Note: the PDK is modified. The flow below ran on IHP SG13G2 with a modified .lib file, in which the cells' delays, pin capacitances and power were randomly rescaled. The results are therefore not those of the original IHP SG13G2. The other PDK files (.lef, .gds, wire RC) are unchanged.

===== src/rtl/zle_pkg.sv =====
// Shared definitions for the zero run-length encoder/decoder pair:
// token geometry and FSM state encodings.
package zle_pkg;

  localparam int ZLE_WI = 8;
  localparam int ZLE_WO = ZLE_WI - 1;
  localparam int ZLE_WC = 8;

  typedef enum logic {
    IDLE = 1'b0,
    RUN  = 1'b1
  } zle_state_e;

  // The MSB of a token selects literal (0) versus zero run (1).
  function automatic int zle_flag_pos(input int wi);
    return wi - 1;
  endfunction

endpackage


===== src/rtl/zld_b.sv =====
// Zero run-length decoder: literal tokens pass through, run tokens expand
// into N = payload+1 zero words, one output word per cycle.
module zld_b
  import zle_pkg::*;
#(
  parameter int Wi = ZLE_WI,
  parameter int Wo = ZLE_WO,
  parameter int Wc = ZLE_WC
) (
  input  logic          clock,
  input  logic          reset,
  input  logic [Wi-1:0] i_d,
  input  logic          i_v,
  output logic          i_b,
  output logic [Wo-1:0] o_d,
  output logic          o_v,
  input  logic          o_b
);

  localparam int FlagBit = zle_flag_pos(Wi);

  zle_state_e    state_q, state_d;
  logic [Wc-1:0] cnt_q, cnt_d;
  logic [Wo-1:0] o_d_q, o_d_d;
  logic          o_v_q, o_v_d;
  logic          out_ready;
  logic          in_xfer;

  // Upstream stall depends only on registered state and o_b.
  assign out_ready = !o_v_q || !o_b;
  assign i_b       = (state_q == RUN) || (o_v_q && o_b);
  assign in_xfer   = i_v && !i_b;

  assign o_d = o_d_q;
  assign o_v = o_v_q;

  always_comb begin
    state_d = state_q;
    cnt_d   = cnt_q;
    o_d_d   = o_d_q;
    o_v_d   = o_v_q;
    case (state_q)
      IDLE: begin
        if (out_ready) begin
          if (in_xfer) begin
            o_v_d = 1'b1;
            if (!i_d[FlagBit]) begin
              o_d_d = i_d[Wo-1:0];
            end else begin
              o_d_d = '0;
              cnt_d = Wc'(i_d[Wo-1:0]);
              if (i_d[Wo-1:0] != '0) begin
                state_d = RUN;
              end
            end
          end else begin
            o_v_d = 1'b0;
          end
        end
      end
      RUN: begin
        // cnt holds the zeros still to be loaded after the current one.
        if (out_ready) begin
          o_d_d = '0;
          o_v_d = 1'b1;
          cnt_d = cnt_q - Wc'(1);
          if (cnt_q == Wc'(1)) begin
            state_d = IDLE;
          end
        end
      end
      default: begin
        state_d = IDLE;
      end
    endcase
  end

  always_ff @(posedge clock or posedge reset) begin
    if (reset) begin
      state_q <= IDLE;
      cnt_q   <= '0;
      o_d_q   <= '0;
      o_v_q   <= 1'b0;
    end else begin
      state_q <= state_d;
      cnt_q   <= cnt_d;
      o_d_q   <= o_d_d;
      o_v_q   <= o_v_d;
    end
  end

endmodule


===== config.mk =====
export PLATFORM = ihp-sg13g2
export DESIGN_NAME = zld_b
export DESIGN_NICKNAME = d
export VERILOG_FILES = /design/src/rtl/zle_pkg.sv /design/src/rtl/zld_b.sv
export SDC_FILE = /design/constraint.sdc
export NUM_CORES = 1
export LEC_CHECK = 0
export CAP_MARGIN = 10
export CORE_AREA = 20 20 83 86
export DETAILED_ROUTE_END_ITERATION = 8
export DIE_AREA = 0 0 103 106
export DONT_BUFFER_PORTS = 1
export GPL_TIMING_DRIVEN = 0
export LIB_FILES = /design/modified/sg13g2_stdcell_typ_1p20V_25C.lib
export PLACE_DENSITY = 0.55
export SLEW_MARGIN = 0
export SYNTH_ARGS = -nofsm -noshare
export SYNTH_HDL_FRONTEND = slang
export SYNTH_SLANG_ARGS = --single-unit

===== constraint.sdc =====
create_clock -name clock -period 1.04 [get_ports clock]
set_clock_uncertainty 0.2 [all_clocks]
set_input_delay 0.104 -clock clock [delete_from_list [all_inputs] [get_ports clock]]
set_output_delay 0.104 -clock clock [all_outputs]
set_load 0.02 [all_outputs]

===== ihp-sg13g2_excerpts/config.mk =====
# Some lines of ihp-sg13g2/config.mk
# The design's config.mk overrides what is set with ?=.
export DONT_USE_CELLS += \
sg13g2_lgcp_1 \
sg13g2_sighold \
sg13g2_slgcp_1 \
sg13g2_dfrbp_2
export IO_PLACER_V ?= Metal2
export IO_PLACER_H ?= Metal3
export MIN_ROUTING_LAYER    ?= Metal2
export MAX_ROUTING_LAYER    ?= Metal5

===== ihp-sg13g2_excerpts/tech.lef =====
# Some lines of ihp-sg13g2/lef/sg13g2_tech.lef
LAYER Metal2
  TYPE ROUTING ;
  DIRECTION VERTICAL ;
  PITCH 0.48 ;
  WIDTH 0.20 ;
END Metal2
LAYER Metal3
  TYPE ROUTING ;
  DIRECTION HORIZONTAL ;
  PITCH 0.42 ;
  WIDTH 0.20 ;
END Metal3
LAYER Metal4
  TYPE ROUTING ;
  DIRECTION VERTICAL ;
  PITCH 0.48 ;
  WIDTH 0.20 ;
END Metal4
LAYER Metal5
  TYPE ROUTING ;
  DIRECTION HORIZONTAL ;
  PITCH 0.42 ;
  WIDTH 0.20 ;
END Metal5
# Some lines of ihp-sg13g2/lef/sg13g2_stdcell.lef
SITE CoreSite
  CLASS CORE ;
  SIZE 0.48 BY 3.78 ;
END CoreSite

===== ihp-sg13g2_excerpts/setRC.tcl =====
# Some lines of ihp-sg13g2/setRC.tcl
# kohm/um and pF/um, for estimates until the routed wires are extracted.
set_layer_rc -layer Metal2 -resistance 2.53519E-03 -capacitance 1.69121E-04
set_layer_rc -layer Metal3 -resistance 1.54329E-03 -capacitance 1.82832E-04
set_layer_rc -layer Metal4 -resistance 6.31424E-04 -capacitance 1.66454E-04
set_layer_rc -layer Metal5 -resistance 6.84051E-04 -capacitance 8.57431E-05
set_wire_rc -signal -resistance 2.07259E-03 -capacitance 1.73072E-04
set_wire_rc -clock -resistance 2.48603E-03 -capacitance 1.44812E-04

===== ihp-sg13g2_excerpts/modified/cells.lib =====
/* modified .lib: these are not the original PDK's values */
/* Excerpt of the modified library that the flow read. It holds, for a selection of cell families,
   the type with the most total area after synthesis of the first run. Some cells of the worst setup
   path after layout of the first run are included. Delay tables are given for some arcs of that
   path, cut to the rows and columns near its slews and loads. Of an arc's conditions, only those
   that set its delay on the path are kept. Further tables are examples, with their first few index
   points only. Everything else is left out. */
/* /design/modified/sg13g2_stdcell_typ_1p20V_25C.lib (modified) */
library (sg13g2_stdcell_typ_1p20V_25C) {
  delay_model : table_lookup;
  capacitive_load_unit (1,pf);
  leakage_power_unit : "1pW";
  time_unit : "1ns";
  voltage_unit : "1V";
  nom_voltage : 1.2;
  power_lut_template (POWER_7x7ds1) {
    variable_1 : input_transition_time;
    variable_2 : total_output_net_capacitance;
  }
  lu_table_template (TIMING_DELAY_7x7ds1) {
    variable_1 : input_net_transition;
    variable_2 : total_output_net_capacitance;
  }
  power_lut_template (passive_POWER_7x1ds1) {
    variable_1 : input_transition_time;
  }
  cell (sg13g2_a21o_1) {
    area : 12.7008;
    pin (X) {
      direction : "output";
      function : "((A1*A2)+B1)";
      max_capacitance : 0.3;
      timing () {
        related_pin : "B1";
        timing_sense : positive_unate;
        timing_type : combinational;
        when : "(A1 * !A2)";
        cell_rise (TIMING_DELAY_7x7ds1) {
          index_1 ("0.0186, 0.0966, 0.174");
          index_2 ("0.001, 0.0234");
          values ( \
            "0.0285627, 0.0643583", \
            "0.0469522, 0.0835904", \
            "0.058428, 0.0963263" \
          );
        }
      }
    }
    pin (A1) {
      direction : "input";
      capacitance : 0.00230994;
    }
    pin (A2) {
      direction : "input";
      capacitance : 0.00238624;
    }
    pin (B1) {
      direction : "input";
      capacitance : 0.00223689;
    }
  }
  cell (sg13g2_a21oi_1) {
    area : 9.072;
    cell_leakage_power : 93.8711;
    pin (Y) {
      direction : "output";
      function : "!((A1*A2)+B1)";
      max_capacitance : 0.3;
    }
    pin (A1) {
      direction : "input";
      capacitance : 0.00256183;
    }
    pin (A2) {
      direction : "input";
      capacitance : 0.00259207;
    }
    pin (B1) {
      direction : "input";
      capacitance : 0.00244655;
    }
  }
  cell (sg13g2_and2_1) {
    area : 9.072;
    cell_leakage_power : 101.831;
    pin (X) {
      direction : "output";
      function : "(A*B)";
      max_capacitance : 0.3;
      timing () {
        related_pin : "A";
        timing_sense : positive_unate;
        timing_type : combinational;
        cell_rise (TIMING_DELAY_7x7ds1) {
          index_1 ("0.0186, 0.0966");
          index_2 ("0.001, 0.0234");
          values ( \
            "0.0358006, 0.0729443", \
            "0.0531831, 0.0908523" \
          );
        }
      }
    }
    pin (A) {
      direction : "input";
      capacitance : 0.00256799;
    }
    pin (B) {
      direction : "input";
      capacitance : 0.00256148;
    }
  }
  cell (sg13g2_buf_2) {
    area : 9.072;
    cell_leakage_power : 92.5879;
    pin (X) {
      direction : "output";
      function : "A";
      max_capacitance : 0.6;
      timing () {
        related_pin : "A";
        timing_sense : positive_unate;
        timing_type : combinational;
        cell_rise (TIMING_DELAY_7x7ds1) {
          index_1 ("0.0186, 0.0966");
          index_2 ("0.001, 0.0468, 0.078");
          values ( \
            "0.0364444, 0.0820313, 0.110479", \
            "0.0607805, 0.10707, 0.135486" \
          );
        }
      }
    }
    pin (A) {
      direction : "input";
      capacitance : 0.00222637;
    }
  }
  cell (sg13g2_buf_4) {
    area : 14.5152;
    pin (X) {
      direction : "output";
      function : "A";
      max_capacitance : 1.2;
      timing () {
        related_pin : "A";
        timing_sense : positive_unate;
        timing_type : combinational;
        cell_rise (TIMING_DELAY_7x7ds1) {
          index_1 ("0.0186, 0.0966");
          index_2 ("0.001, 0.0936");
          values ( \
            "0.0460608, 0.0952068", \
            "0.0731653, 0.12308" \
          );
        }
      }
    }
    pin (A) {
      direction : "input";
      capacitance : 0.00314683;
    }
  }
  cell (sg13g2_dfrbpq_1) {
    area : 48.9888;
    cell_leakage_power : 306.31;
    pin (Q) {
      direction : "output";
      function : "IQ";
      max_capacitance : 0.3;
      timing () {
        related_pin : "CLK";
        timing_sense : non_unate;
        timing_type : rising_edge;
        cell_rise (TIMING_DELAY_7x7ds1) {
          index_1 ("0.0186, 0.0966");
          index_2 ("0.001, 0.0234");
          values ( \
            "0.123486, 0.175029", \
            "0.153168, 0.205165" \
          );
        }
      }
    }
    pin (CLK) {
      direction : "input";
      capacitance : 0.00321283;
      internal_power () {
        rise_power (passive_POWER_7x1ds1) {
          index_1 ("0.0186, 0.0966");
          values ( \
            "0.0133666, 0.0128992" \
          );
        }
      }
    }
    pin (D) {
      direction : "input";
      capacitance : 0.00164676;
    }
    pin (RESET_B) {
      direction : "input";
      capacitance : 0.00590053;
    }
    ff (IQ,IQN) {
      clear : "RESET_B'";
      clocked_on : "CLK";
      next_state : "D";
    }
  }
  cell (sg13g2_dlygate4sd3_1) {
    area : 16.3296;
    pin (X) {
      direction : "output";
      function : "A";
      max_capacitance : 0.3;
      timing () {
        related_pin : "A";
        timing_sense : positive_unate;
        timing_type : combinational;
        cell_rise (TIMING_DELAY_7x7ds1) {
          index_1 ("0.0186, 0.0966");
          index_2 ("0.001, 0.0234");
          values ( \
            "0.224283, 0.274921", \
            "0.250685, 0.301347" \
          );
        }
      }
    }
    pin (A) {
      direction : "input";
      capacitance : 0.00127649;
    }
  }
  cell (sg13g2_inv_1) {
    area : 5.4432;
    cell_leakage_power : 49.7725;
    pin (Y) {
      direction : "output";
      function : "!(A)";
      max_capacitance : 0.3;
      timing () {
        related_pin : "A";
        timing_sense : negative_unate;
        timing_type : combinational;
        cell_rise (TIMING_DELAY_7x7ds1) {
          index_1 ("0.0186, 0.0966");
          index_2 ("0.001, 0.0234, 0.039");
          values ( \
            "0.0119275, 0.0492402, 0.0743195", \
            "0.0231034, 0.0738798, 0.0999584" \
          );
        }
      }
    }
    pin (A) {
      direction : "input";
      capacitance : 0.00301082;
    }
  }
  cell (sg13g2_nand2_1) {
    area : 7.2576;
    pin (Y) {
      direction : "output";
      function : "!(A*B)";
      max_capacitance : 0.3;
      timing () {
        related_pin : "B";
        timing_sense : negative_unate;
        timing_type : combinational;
        cell_fall (TIMING_DELAY_7x7ds1) {
          index_1 ("0.0186, 0.0966");
          index_2 ("0.001, 0.0234");
          values ( \
            "0.0189329, 0.0692145", \
            "0.032235, 0.0891324" \
          );
        }
      }
    }
    pin (A) {
      direction : "input";
      capacitance : 0.00291479;
    }
    pin (B) {
      direction : "input";
      capacitance : 0.0030079;
    }
  }
  cell (sg13g2_nand3_1) {
    area : 9.072;
    cell_leakage_power : 40.105;
    pin (Y) {
      direction : "output";
      function : "!(A*B*C)";
      max_capacitance : 0.3;
      internal_power () {
        related_pin : "C";
        rise_power (POWER_7x7ds1) {
          index_1 ("0.0186, 0.0966, 0.174");
          index_2 ("0.001, 0.0234");
          values ( \
            "0.00281733, 0.00283161", \
            "0.002563, 0.00270379", \
            "0.00263474, 0.00263623" \
          );
        }
      }
    }
    pin (A) {
      direction : "input";
      capacitance : 0.00290857;
    }
    pin (B) {
      direction : "input";
      capacitance : 0.00303958;
    }
    pin (C) {
      direction : "input";
      capacitance : 0.00300896;
    }
  }
  cell (sg13g2_nor3_1) {
    area : 9.072;
    cell_leakage_power : 64.6572;
    pin (Y) {
      direction : "output";
      function : "!(A+B+C)";
      max_capacitance : 0.3;
      timing () {
        related_pin : "A";
        timing_sense : negative_unate;
        timing_type : combinational;
        cell_rise (TIMING_DELAY_7x7ds1) {
          index_1 ("0.0186, 0.0966, 0.174");
          index_2 ("0.001, 0.0234, 0.039");
          values ( \
            "0.0721606, 0.259066, 0.387413", \
            "0.0961996, 0.284805, 0.413555", \
            "0.110799, 0.305202, 0.434153" \
          );
        }
      }
    }
    pin (A) {
      direction : "input";
      capacitance : 0.00310131;
    }
    pin (B) {
      direction : "input";
      capacitance : 0.00311293;
    }
    pin (C) {
      direction : "input";
      capacitance : 0.00298572;
    }
  }
  cell (sg13g2_o21ai_1) {
    area : 9.072;
    cell_leakage_power : 74.7176;
    pin (Y) {
      direction : "output";
      function : "!((A1+A2)*B1)";
      max_capacitance : 0.3;
      timing () {
        related_pin : "A2";
        timing_sense : negative_unate;
        timing_type : combinational;
        cell_rise (TIMING_DELAY_7x7ds1) {
          index_1 ("0.0186, 0.0966");
          index_2 ("0.001, 0.0234");
          values ( \
            "0.0561444, 0.207709", \
            "0.0843815, 0.241912" \
          );
        }
      }
      internal_power () {
        related_pin : "B1";
        rise_power (POWER_7x7ds1) {
          index_1 ("0.0186, 0.0966");
          index_2 ("0.001, 0.0234");
          values ( \
            "0.00184697, 0.00240706", \
            "0.00167971, 0.00214965" \
          );
        }
      }
    }
    pin (A1) {
      direction : "input";
      capacitance : 0.00428187;
    }
    pin (A2) {
      direction : "input";
      capacitance : 0.00424256;
    }
    pin (B1) {
      direction : "input";
      capacitance : 0.00407623;
    }
  }
  cell (sg13g2_xnor2_1) {
    area : 14.5152;
    cell_leakage_power : 132.442;
    pin (Y) {
      direction : "output";
      function : "!(A^B)";
      max_capacitance : 0.3;
      timing () {
        related_pin : "A";
        timing_sense : non_unate;
        timing_type : combinational;
        cell_rise (TIMING_DELAY_7x7ds1) {
          index_1 ("0.0186, 0.0966, 0.174");
          index_2 ("0.001, 0.0234");
          values ( \
            "0.0407971, 0.139811", \
            "0.0614534, 0.163937", \
            "0.0742854, 0.184775" \
          );
        }
      }
    }
    pin (A) {
      direction : "input";
      capacitance : 0.00567801;
    }
    pin (B) {
      direction : "input";
      capacitance : 0.00513919;
    }
  }
}

# results with the modified .lib
Word-level counts from Yosys, hierarchy flattened
Index checks and enable logic that the tools add are counted.

storage, ports and cells
  flip-flop bits (word level) = 17
  input bits = 12
  output and inout bits = 9
  logic and storage cells = 43

operators by class
  add/subtract/negate cells = 1
  eq/ne operators = 5
  muxes and demuxes = 21
  bitwise gates (word level) = 1
  reductions and logical operators = 11

operators with widths
  operator                                                                 count
  8-bit 2-to-1 mux                                                         4
  7-bit 2-to-1 mux                                                         4
  8-bit case mux with 2 select lines                                       1
  7-bit case mux with 2 select lines                                       1
  1-bit 2-to-1 mux                                                         9
  8-bit by 1-bit equality test with 1-bit output, second input constant    1
  8-bit by 1-bit subtractor with 8-bit output, second input constant       1
  7-bit nonzero test                                                       1
  2-bit inequality test, second input constant                             3
  1-bit case mux with 2 select lines                                       2
  4-bit AND reduction                                                      1
  1-bit logical NOT                                                        3
  3-bit AND reduction                                                      1
  1-bit logical AND                                                        2
  1-bit logical OR                                                         2
  2-bit by 1-bit inequality test with 1-bit output, second input constant  1
  2-bit AND reduction                                                      1
  1-bit inverter                                                           1

Longest topological paths before layout
Gate-level depths: netlist of the first run.

  depth after elaboration = 7
  gate-level depth with buffers = 6
  gate-level depth less buffers = 4

Least setup slack after synthesis of the first run
No wires, ideal clock.

  path kind = register to register
  start point = reg cnt_q[0]
  end point = reg cnt_q[7]
  setup time = 0.090 ns
  arrival = 0.542 ns
  data required time = 0.750 ns
  setup slack = 0.208 ns
  stages on the path, launching flop included = 5
  clock period less this slack = 0.832 ns
  path through = dfrbpq_1 > nor3_2 > nand4_1 > xnor2_1 > and2_1

on the way
  cells in the longest elaborated chain, start to end = 3

ends and longest elaborated chain
  element                                      line         text
  start: declaration                           zld_b.sv:23  logic [Wc-1:0] cnt_q, cnt_d;
  start signal: assignment                     zld_b.sv:86  cnt_q <= cnt_d;
  8-bit by 1-bit subtractor with 8-bit output  zld_b.sv:66  cnt_d = cnt_q - Wc'(1);
  8-bit 2-to-1 mux                             zld_b.sv:63  if (out_ready) begin
  8-bit case mux with 2 select lines           zld_b.sv:42  case (state_q)

Every way passes these cells. The select of a mux whose other input is x is not followed.
A chain may end at the register's enable or synchronous reset.

Worst setup path in the final report of the first run
  start point = reg state_q
  end point = reg cnt_q[0]

on the way
  cells in the longest elaborated chain, start to end = 5

ends and longest elaborated chain
  element                                 line         text
  start: declaration                      zld_b.sv:22  zle_state_e state_q, state_d;
  start signal: assignment                zld_b.sv:85  state_q <= state_d;
  1-bit logical OR                        zld_b.sv:31  assign i_b = (state_q == RUN) || (o_v_q && o_b);
  1-bit logical NOT                       zld_b.sv:32  assign in_xfer = i_v && !i_b;
  1-bit logical AND                       zld_b.sv:32
  2-bit inequality test (no source line)  --
  4-bit AND reduction (no source line)    --

Several ways; a longest one is shown, not always the timed one.

The excerpt's cells in the synthesized netlist of the first run
instances and area
  cell type        count  area (µm²)
  dfrbpq_1         17     832.8
  o21ai_1          18     163.3
  nand3_1          13     117.9
  inv_1            14     76.2
  a21oi_1          8      72.6
  and2_1           5      45.4
  a21o_1           3      38.1
  nand2_1          4      29.0
  nor3_1           3      27.2
  buf_2            2      18.1
  xnor2_1          1      14.5
  other types (8)  18     190.4
  total            106    1625.6

Cell delays on the worst setup path of the routed design of the first run
With extracted wires. A load is pins plus wire; the timer also models wire resistance, so a delay can differ from the table's value at that load.

start of the path
  path kind = register to register
  launch clock arrival = 0.1179 ns

arc by arc
  cell type      timing arc  edges         input wire delay (ns)  slew at the input (ns)  fanout  output load (pF)  arc delay (ns)
  dfrbpq_1       CLK -> Q    rise -> rise  0.0000                 0.0395                  1       0.0041            0.1387
  buf_2          A -> X      rise -> rise  0.0000                 0.0224                  2       0.0103            0.0468
  buf_4          A -> X      rise -> rise  0.0000                 0.0208                  8       0.0404            0.0674
  a21o_1         B1 -> X     rise -> rise  0.0008                 0.0358                  3       0.0148            0.0547
  nand2_1        B -> Y      rise -> fall  0.0002                 0.0390                  3       0.0144            0.0534
  o21ai_1        A2 -> Y     fall -> rise  0.0001                 0.0516                  1       0.0049            0.0947
  dlygate4sd3_1  A -> X      rise -> rise  0.0001                 0.0828                  1       0.0042            0.2532

at the end point
  arrival = 0.8280 ns
  data required time = 0.8765 ns
  setup slack = 0.0485 ns

# results with the modified .lib
==> results of run 1 <==
==> per-layer routing <==
metal,vias up,global-route usage,routed length [µm]
Metal5,-,0,12
Metal4,2,0,111
Metal3,26,0.0777,1600
Metal2,396,0.135,1900
Metal1,443,-,-
==> flip-flops by register name (all words and copies together) (netlist names) <==
signal   flops
cnt_q        8
o_v          1
state_q      1
o_d          7
==> timing repair <==
action / CTS / global route
gates cloned: 0 / 0
hold endpoints to repair: 18 / 0
setup buffers: 0 / 0
pin swaps: 0 / 1
resized for setup: 1 / 4
setup endpoints to repair: 2 / 8
hold buffers: 13 / 0
==> Yosys cell counts (all sizes together) <==
master / count
inv: 15
a21o: 3
a21oi: 8
a22oi: 4
xnor2: 1
dfrbpq: 17
nand2: 4
nand3: 13
nor3: 4
nor4: 3
buf: 4
and2: 5
nand4: 4
o21ai: 18
nor2: 3
==> cells by family after synthesis <==
family / after synthesis / share of synthesized area
AND/OR/NAND/NOR: 36 / 0.212
AO/OA/AOI/OAI: 33 / 0.195
buffers and inverters: 19 / 0.0714
flip-flops: 17 / 0.512
XOR/XNOR: 1 / 0.00893
==> power breakdown <==
| group | total, mW | switching (mW) | internal [mW] |
|---|---|---|---|
| Combinational | 0.661 | 0.323 | 0.338 |
| Clock | 0.516 | 0.178 | 0.338 |
| Sequential | 1.50 | 0.145 | 1.36 |
==> path summary, 6_finish.rpt <==
kind	slack, ps	cells after the start	to
max	50	6	cnt_q[0]
max reg2reg	50	6	cnt_q[0]
max in group asynchronous	290	3	o_d[6]
min	30	2	cnt_q[2]
min reg2reg	30	2	cnt_q[2]
min in group asynchronous	150	2	cnt_q[7]
==> worst reg2reg max path: cells and delay by family, from the launching register on <==
kind / cells / stage delay (ps)
buf+inv: 3 / 370
simple gates: 1 / 50
flops: 1 / 140
compound gates: 2 / 150
==> per-stage QoR <==
step	hold slack [ps]	cells	power, mW
2_1_floorplan	-34.0	106	1.88
3_3_place_gp	-24.5	106	1.98
3_5_place_dp	-19.6	113	2.03
4_1_cts	29.0	134	2.63
5_1_grt	40.7	134	2.80
6_report	31.1	134	2.68
==> area by class of cell <==
class / instances / area (µm²)
Clock buffer: 8 / 88.9
Fill cell: 214 / 1770
Sequential cell: 17 / 833
Buffer: 4 / 32.7
Timing Repair Buffer: 20 / 272
Inverter: 15 / 83.5
Multi-Input combinational cell: 70 / 689
==> flow_metrics.py, run 1 <==
metrics = {
    "setup_path": {
        "cp-start-kind": "flip-flop",
        "critical_path.slowest_cell": "dlygate4sd3_1",
        "critPathKind": "reg2reg",
        "required_ps": 880,
        "cp.arrival_ps": 830,
        "worstPathCellList": "buf_2 -> buf_4 -> a21o_1 -> nand2_1 -> o21ai_1 -> dlygate4sd3_1",
        "max_stage_delay_ps": 250,
        "worstReg2RegStart": "state_q",
        "cp.buffers_inverters": 3,
        "end_kind": "flip-flop",
        "startpoint": "state_q",
        "cp_max_fo": 8,
        "critical-path-top-delay-family": "buffers and inverters",
    },
    "clocking": {
        "cts_buffers": 5,
        "path_clk_slew_ps": 50,
        "htreeDepth": 2,
        "clk_latency_ps": 120,
        "clock-sinks": 17,
        "cts_tree": "done",
        "cts_root_buf": "buf_2",
        "clockBufferDepth": 2,
    },
    "routing": {
        "drtIter0Drc": 56,
        "avgRoutedWirePerCell_um": 27.0,
        "drc": 0,
        "wl_um": 3620,
        "avgViaCountPerCell": 6.47,
        "ant_nets": 0,
        "first_pass_iters": 4,
        "vias": 867,
    },
    "global_routing": {
        "grt_pass1_vias": 902,
        "grt_max_degree": 9,
        "grt_pass1_wl_um": 5890,
        "antenna_found_initial": 0,
        "grtUsageTotal": 0.0511,
        "gr-total-overflow": 0,
    },
    "synthesis": {
        "synth_area_mm2": 0.00163,
        "synthCells": 106,
        "synth.net_count": 118,
        "synth-seq-area-share": 0.512,
        "yosys_warnings": 1,
        "synth.area.top_cells": "dfrbpq_1 51%, o21ai_1 10%, nand3_1 7.3%",
        "yosys_register_bits": 17,
        "synth_top_cell_area_share": 0.512,
        "syn_avg_cell_area_um2": 15.3,
        "synth_cell_types": 19,
        "synth.largest_area_cell": "dfrbpq_1",
    },
    "placed_design": {
        "globalplace.congestion": 0.523,
        "dpl_worst_slack_ps": 1.40,
        "placed_cell_area_mm2": 0.00168,
        "dpl.hpwl_um": 2710,
        "io_buffers": 0,
    },
    "timing": {
        "fin_crit_ps": 992,
        "worst_slack_ps": 48.5,
        "relSlewSlack": 0.897,
        "finalHoldViolCount": 0,
        "rsz0062_at_grt": "false",
        "drv_fanout": 0,
        "slew_violations": 0,
        "fmax_ghz": 1.01,
        "fin_tns_setup_ps": 0,
        "tightest_slew_ps": 259,
        "setup_viol": 0,
        "fin_crit_sh": 0.953,
    },
    "finish": {
        "n_antenna_cell": 0,
        "final_cell_mix": "18 x o21ai_1, 17 x dfrbpq_1, 14 x inv_1",
        "fin_util": 0.530,
        "stdcell_area_mm2": 0.00200,
        "area_growth_pct": 23.0,
        "finalNetCount": 145,
        "drive_above_1_share": 0.127,
        "mostFrequentLayoutCell": "o21ai_1",
    },
    "die": {
        "rows": 16,
        "die_h_um": 106,
        "initial_core_util": 0.431,
        "ios": 21,
        "die_area_mm2": 0.0109,
        "tap_cells": 0,
        "coreArea_mm2": 0.00377,
        "die_width_um": 103,
    },
    "power": {
        "p_per_area_mw_per_mm2": 1340,
        "peakVddDrop_uv": 6130,
        "p_leak_nw": 59.3,
    },
    "job": {
        "max_cap_viol_count": 0,
    },
    "hold_path": {
        "hold_class": "reg2reg",
        "hp-start": "cnt_q[2]",
    },
    "run_status": {
        "status": "complete, no violations",
    },
}
Power figures use the tool's default switching activity.
==> inputs of run 2 (changes only) <==
==> constraint.sdc (replaced) <==
create_clock -name clock -period 1 [get_ports clock]
set_clock_uncertainty 0.2 [all_clocks]
set_input_delay 0.1 -clock clock [delete_from_list [all_inputs] [get_ports clock]]
set_output_delay 0.1 -clock clock [all_outputs]
set_load 0.02 [all_outputs]
# results with the modified .lib
==> flow_metrics.py, run 2 (synthesis results as in run 1) <==
metrics = {
    "routing": {
        "first_pass_iters": 4,
        "ant_nets": 0,
        "avgViaCountPerCell": 6.45,
        "avgRoutedWirePerCell_um": 26.9,
        "drtIter0Drc": 47,
        "vias": 858,
        "wl_um": 3570,
        "drc": 0,
    },
    "timing": {
        "fmax_ghz": 1.08,
        "fin_crit_sh": 0.923,
        "fin_crit_ps": 923,
        "tightest_slew_ps": 262,
        "relSlewSlack": 0.896,
        "rsz0062_at_grt": "false",
        "setup_viol": 0,
        "fin_tns_setup_ps": 0,
        "finalHoldViolCount": 0,
        "slew_violations": 0,
        "whs_ps": 33.0,
        "drv_fanout": 0,
    },
    "clocking": {
        "cts_buffers": 5,
        "clockBufferDepth": 2,
        "clk_latency_ps": 120,
        "clock-sinks": 17,
        "path_clk_slew_ps": 40,
        "htreeDepth": 2,
        "cts_root_buf": "buf_2",
        "cts_tree": "done",
    },
    "run_status": {
        "status": "complete, no violations",
    },
    "setup_path": {
        "cp-start-kind": "flip-flop",
        "cp_max_fo": 8,
        "required_ps": 820,
        "end_kind": "flip-flop",
        "reg2reg_depth": 8,
        "cp.arrival_ps": 740,
        "critPathKind": "reg2reg",
    },
    "finish": {
        "fillers": 214,
        "area_growth_pct": 21.3,
        "drive_above_1_share": 0.128,
        "largest_reg_flops": 8,
        "seqCellArea_um2": 833,
        "multiInputGateArea_um2": 682,
        "regMostFlops": "cnt_q",
        "n_antenna_cell": 0,
        "finalNetCount": 144,
        "mostFrequentLayoutCell": "o21ai_1",
        "final_cell_mix": "18 x o21ai_1, 17 x dfrbpq_1, 14 x inv_1",
        "stdcell_area_mm2": 0.00197,
    },
    "placed_design": {
        "globalplace.congestion": 0.523,
        "dpl.hpwl_um": 2710,
        "placed_cell_area_mm2": 0.00168,
        "io_buffers": 0,
    },
    "die": {
        "ios": 21,
        "die_h_um": 106,
        "tap_cells": 0,
        "die_width_um": 103,
        "coreArea_mm2": 0.00377,
        "rows": 16,
        "die_area_mm2": 0.0109,
        "initial_core_util": 0.431,
    },
    "job": {
        "max_cap_viol_count": 0,
    },
    "global_routing": {
        "grt_pass1_wl_um": 5870,
        "gr-total-overflow": 0,
        "grtUsageTotal": 0.0509,
        "antenna_found_initial": 0,
        "grt_max_degree": 9,
        "grt_pass1_vias": 899,
    },
    "power": {
        "p_per_area_mw_per_mm2": 1380,
        "power_mw": 2.72,
        "peakVddDrop_uv": 4010,
        "p_leak_nw": 59.9,
    },
    "hold_path": {
        "holdPathStages": 2,
        "hold_class": "reg2reg",
    },
}
## run 2: changes by cell type in the layout (fill, tap and decap cells not counted)
cell | previous run | this run
buf_1 | 7 | 6
nor3_1 | 2 | 3
buf_2 | 8 | 10
buf_4 | 4 | 3
nor3_2 | 2 | 1
dlygate4sd3_1 | 13 | 12
## run 2: where the power goes
part           total, mW  switching [mW]  internal, mW
sequential          1.56           0.150          1.41
clock              0.538           0.187         0.352
combinational      0.626           0.326         0.300
total               2.72           0.663          2.06
## run 2: per-layer routing
layer | part of all wire | wire length, µm | vias to the layer above | GRT usage
Metal5 | 0 | 0 | - | 0
Metal4 | 0.025 | 89 | 0 | 0
Metal3 | 0.45 | 1600 | 22 | 0.0777
Metal2 | 0.53 | 1880 | 397 | 0.134
Metal1 | - | - | 439 | -
## run 2: metrics by stage
stage	cells	setup WS, ps	utilization
2_1_floorplan	106	168	-
3_3_place_gp	106	79.2	0.431
3_5_place_dp	113	-38.6	0.444
4_1_cts	133	31.4	0.522
5_1_grt	133	5.31	0.523
6_report	133	77.5	0.523
## run 2: worst paths after layout
| kind | start | to | slack, ps |
|---|---|---|---|
| worst max-delay path | state_q | o_d[3] | 80 |
| worst min-delay path | cnt_q[2] | cnt_q[2] | 30 |
| worst max register to register | state_q | o_d[3] | 80 |
| worst min register to register | cnt_q[2] | cnt_q[2] | 30 |
| max in group asynchronous | reset | o_d[6] | 250 |
| min in group asynchronous | reset | cnt_q[7] | 140 |
## run 2: repair_timing
item	4_1_cts	5_1_grt
resized for setup	2	2
setup buffers	0	0
endpoints found under the setup margin	6	11
endpoints found under the hold margin	18	0
hold buffers	12	0
## run 2: final cells by class
type | instances | share of cell area
plain buffers | 4 | 0.0166
clock buffers | 8 | 0.0451
inverters | 15 | 0.0423
multi-input cells | 70 | 0.346
flip-flops and latches | 17 | 0.422
repair buffers | 19 | 0.128
## run 2: worst max-delay path: stages (launching register included)
cell	delay [ps]
dfrbpq_1	140
buf_2	50
buf_2	70
inv_2	50
a21oi_2	60
buf_2	70
buf_2	80
nand3_1	50
o21ai_1	50
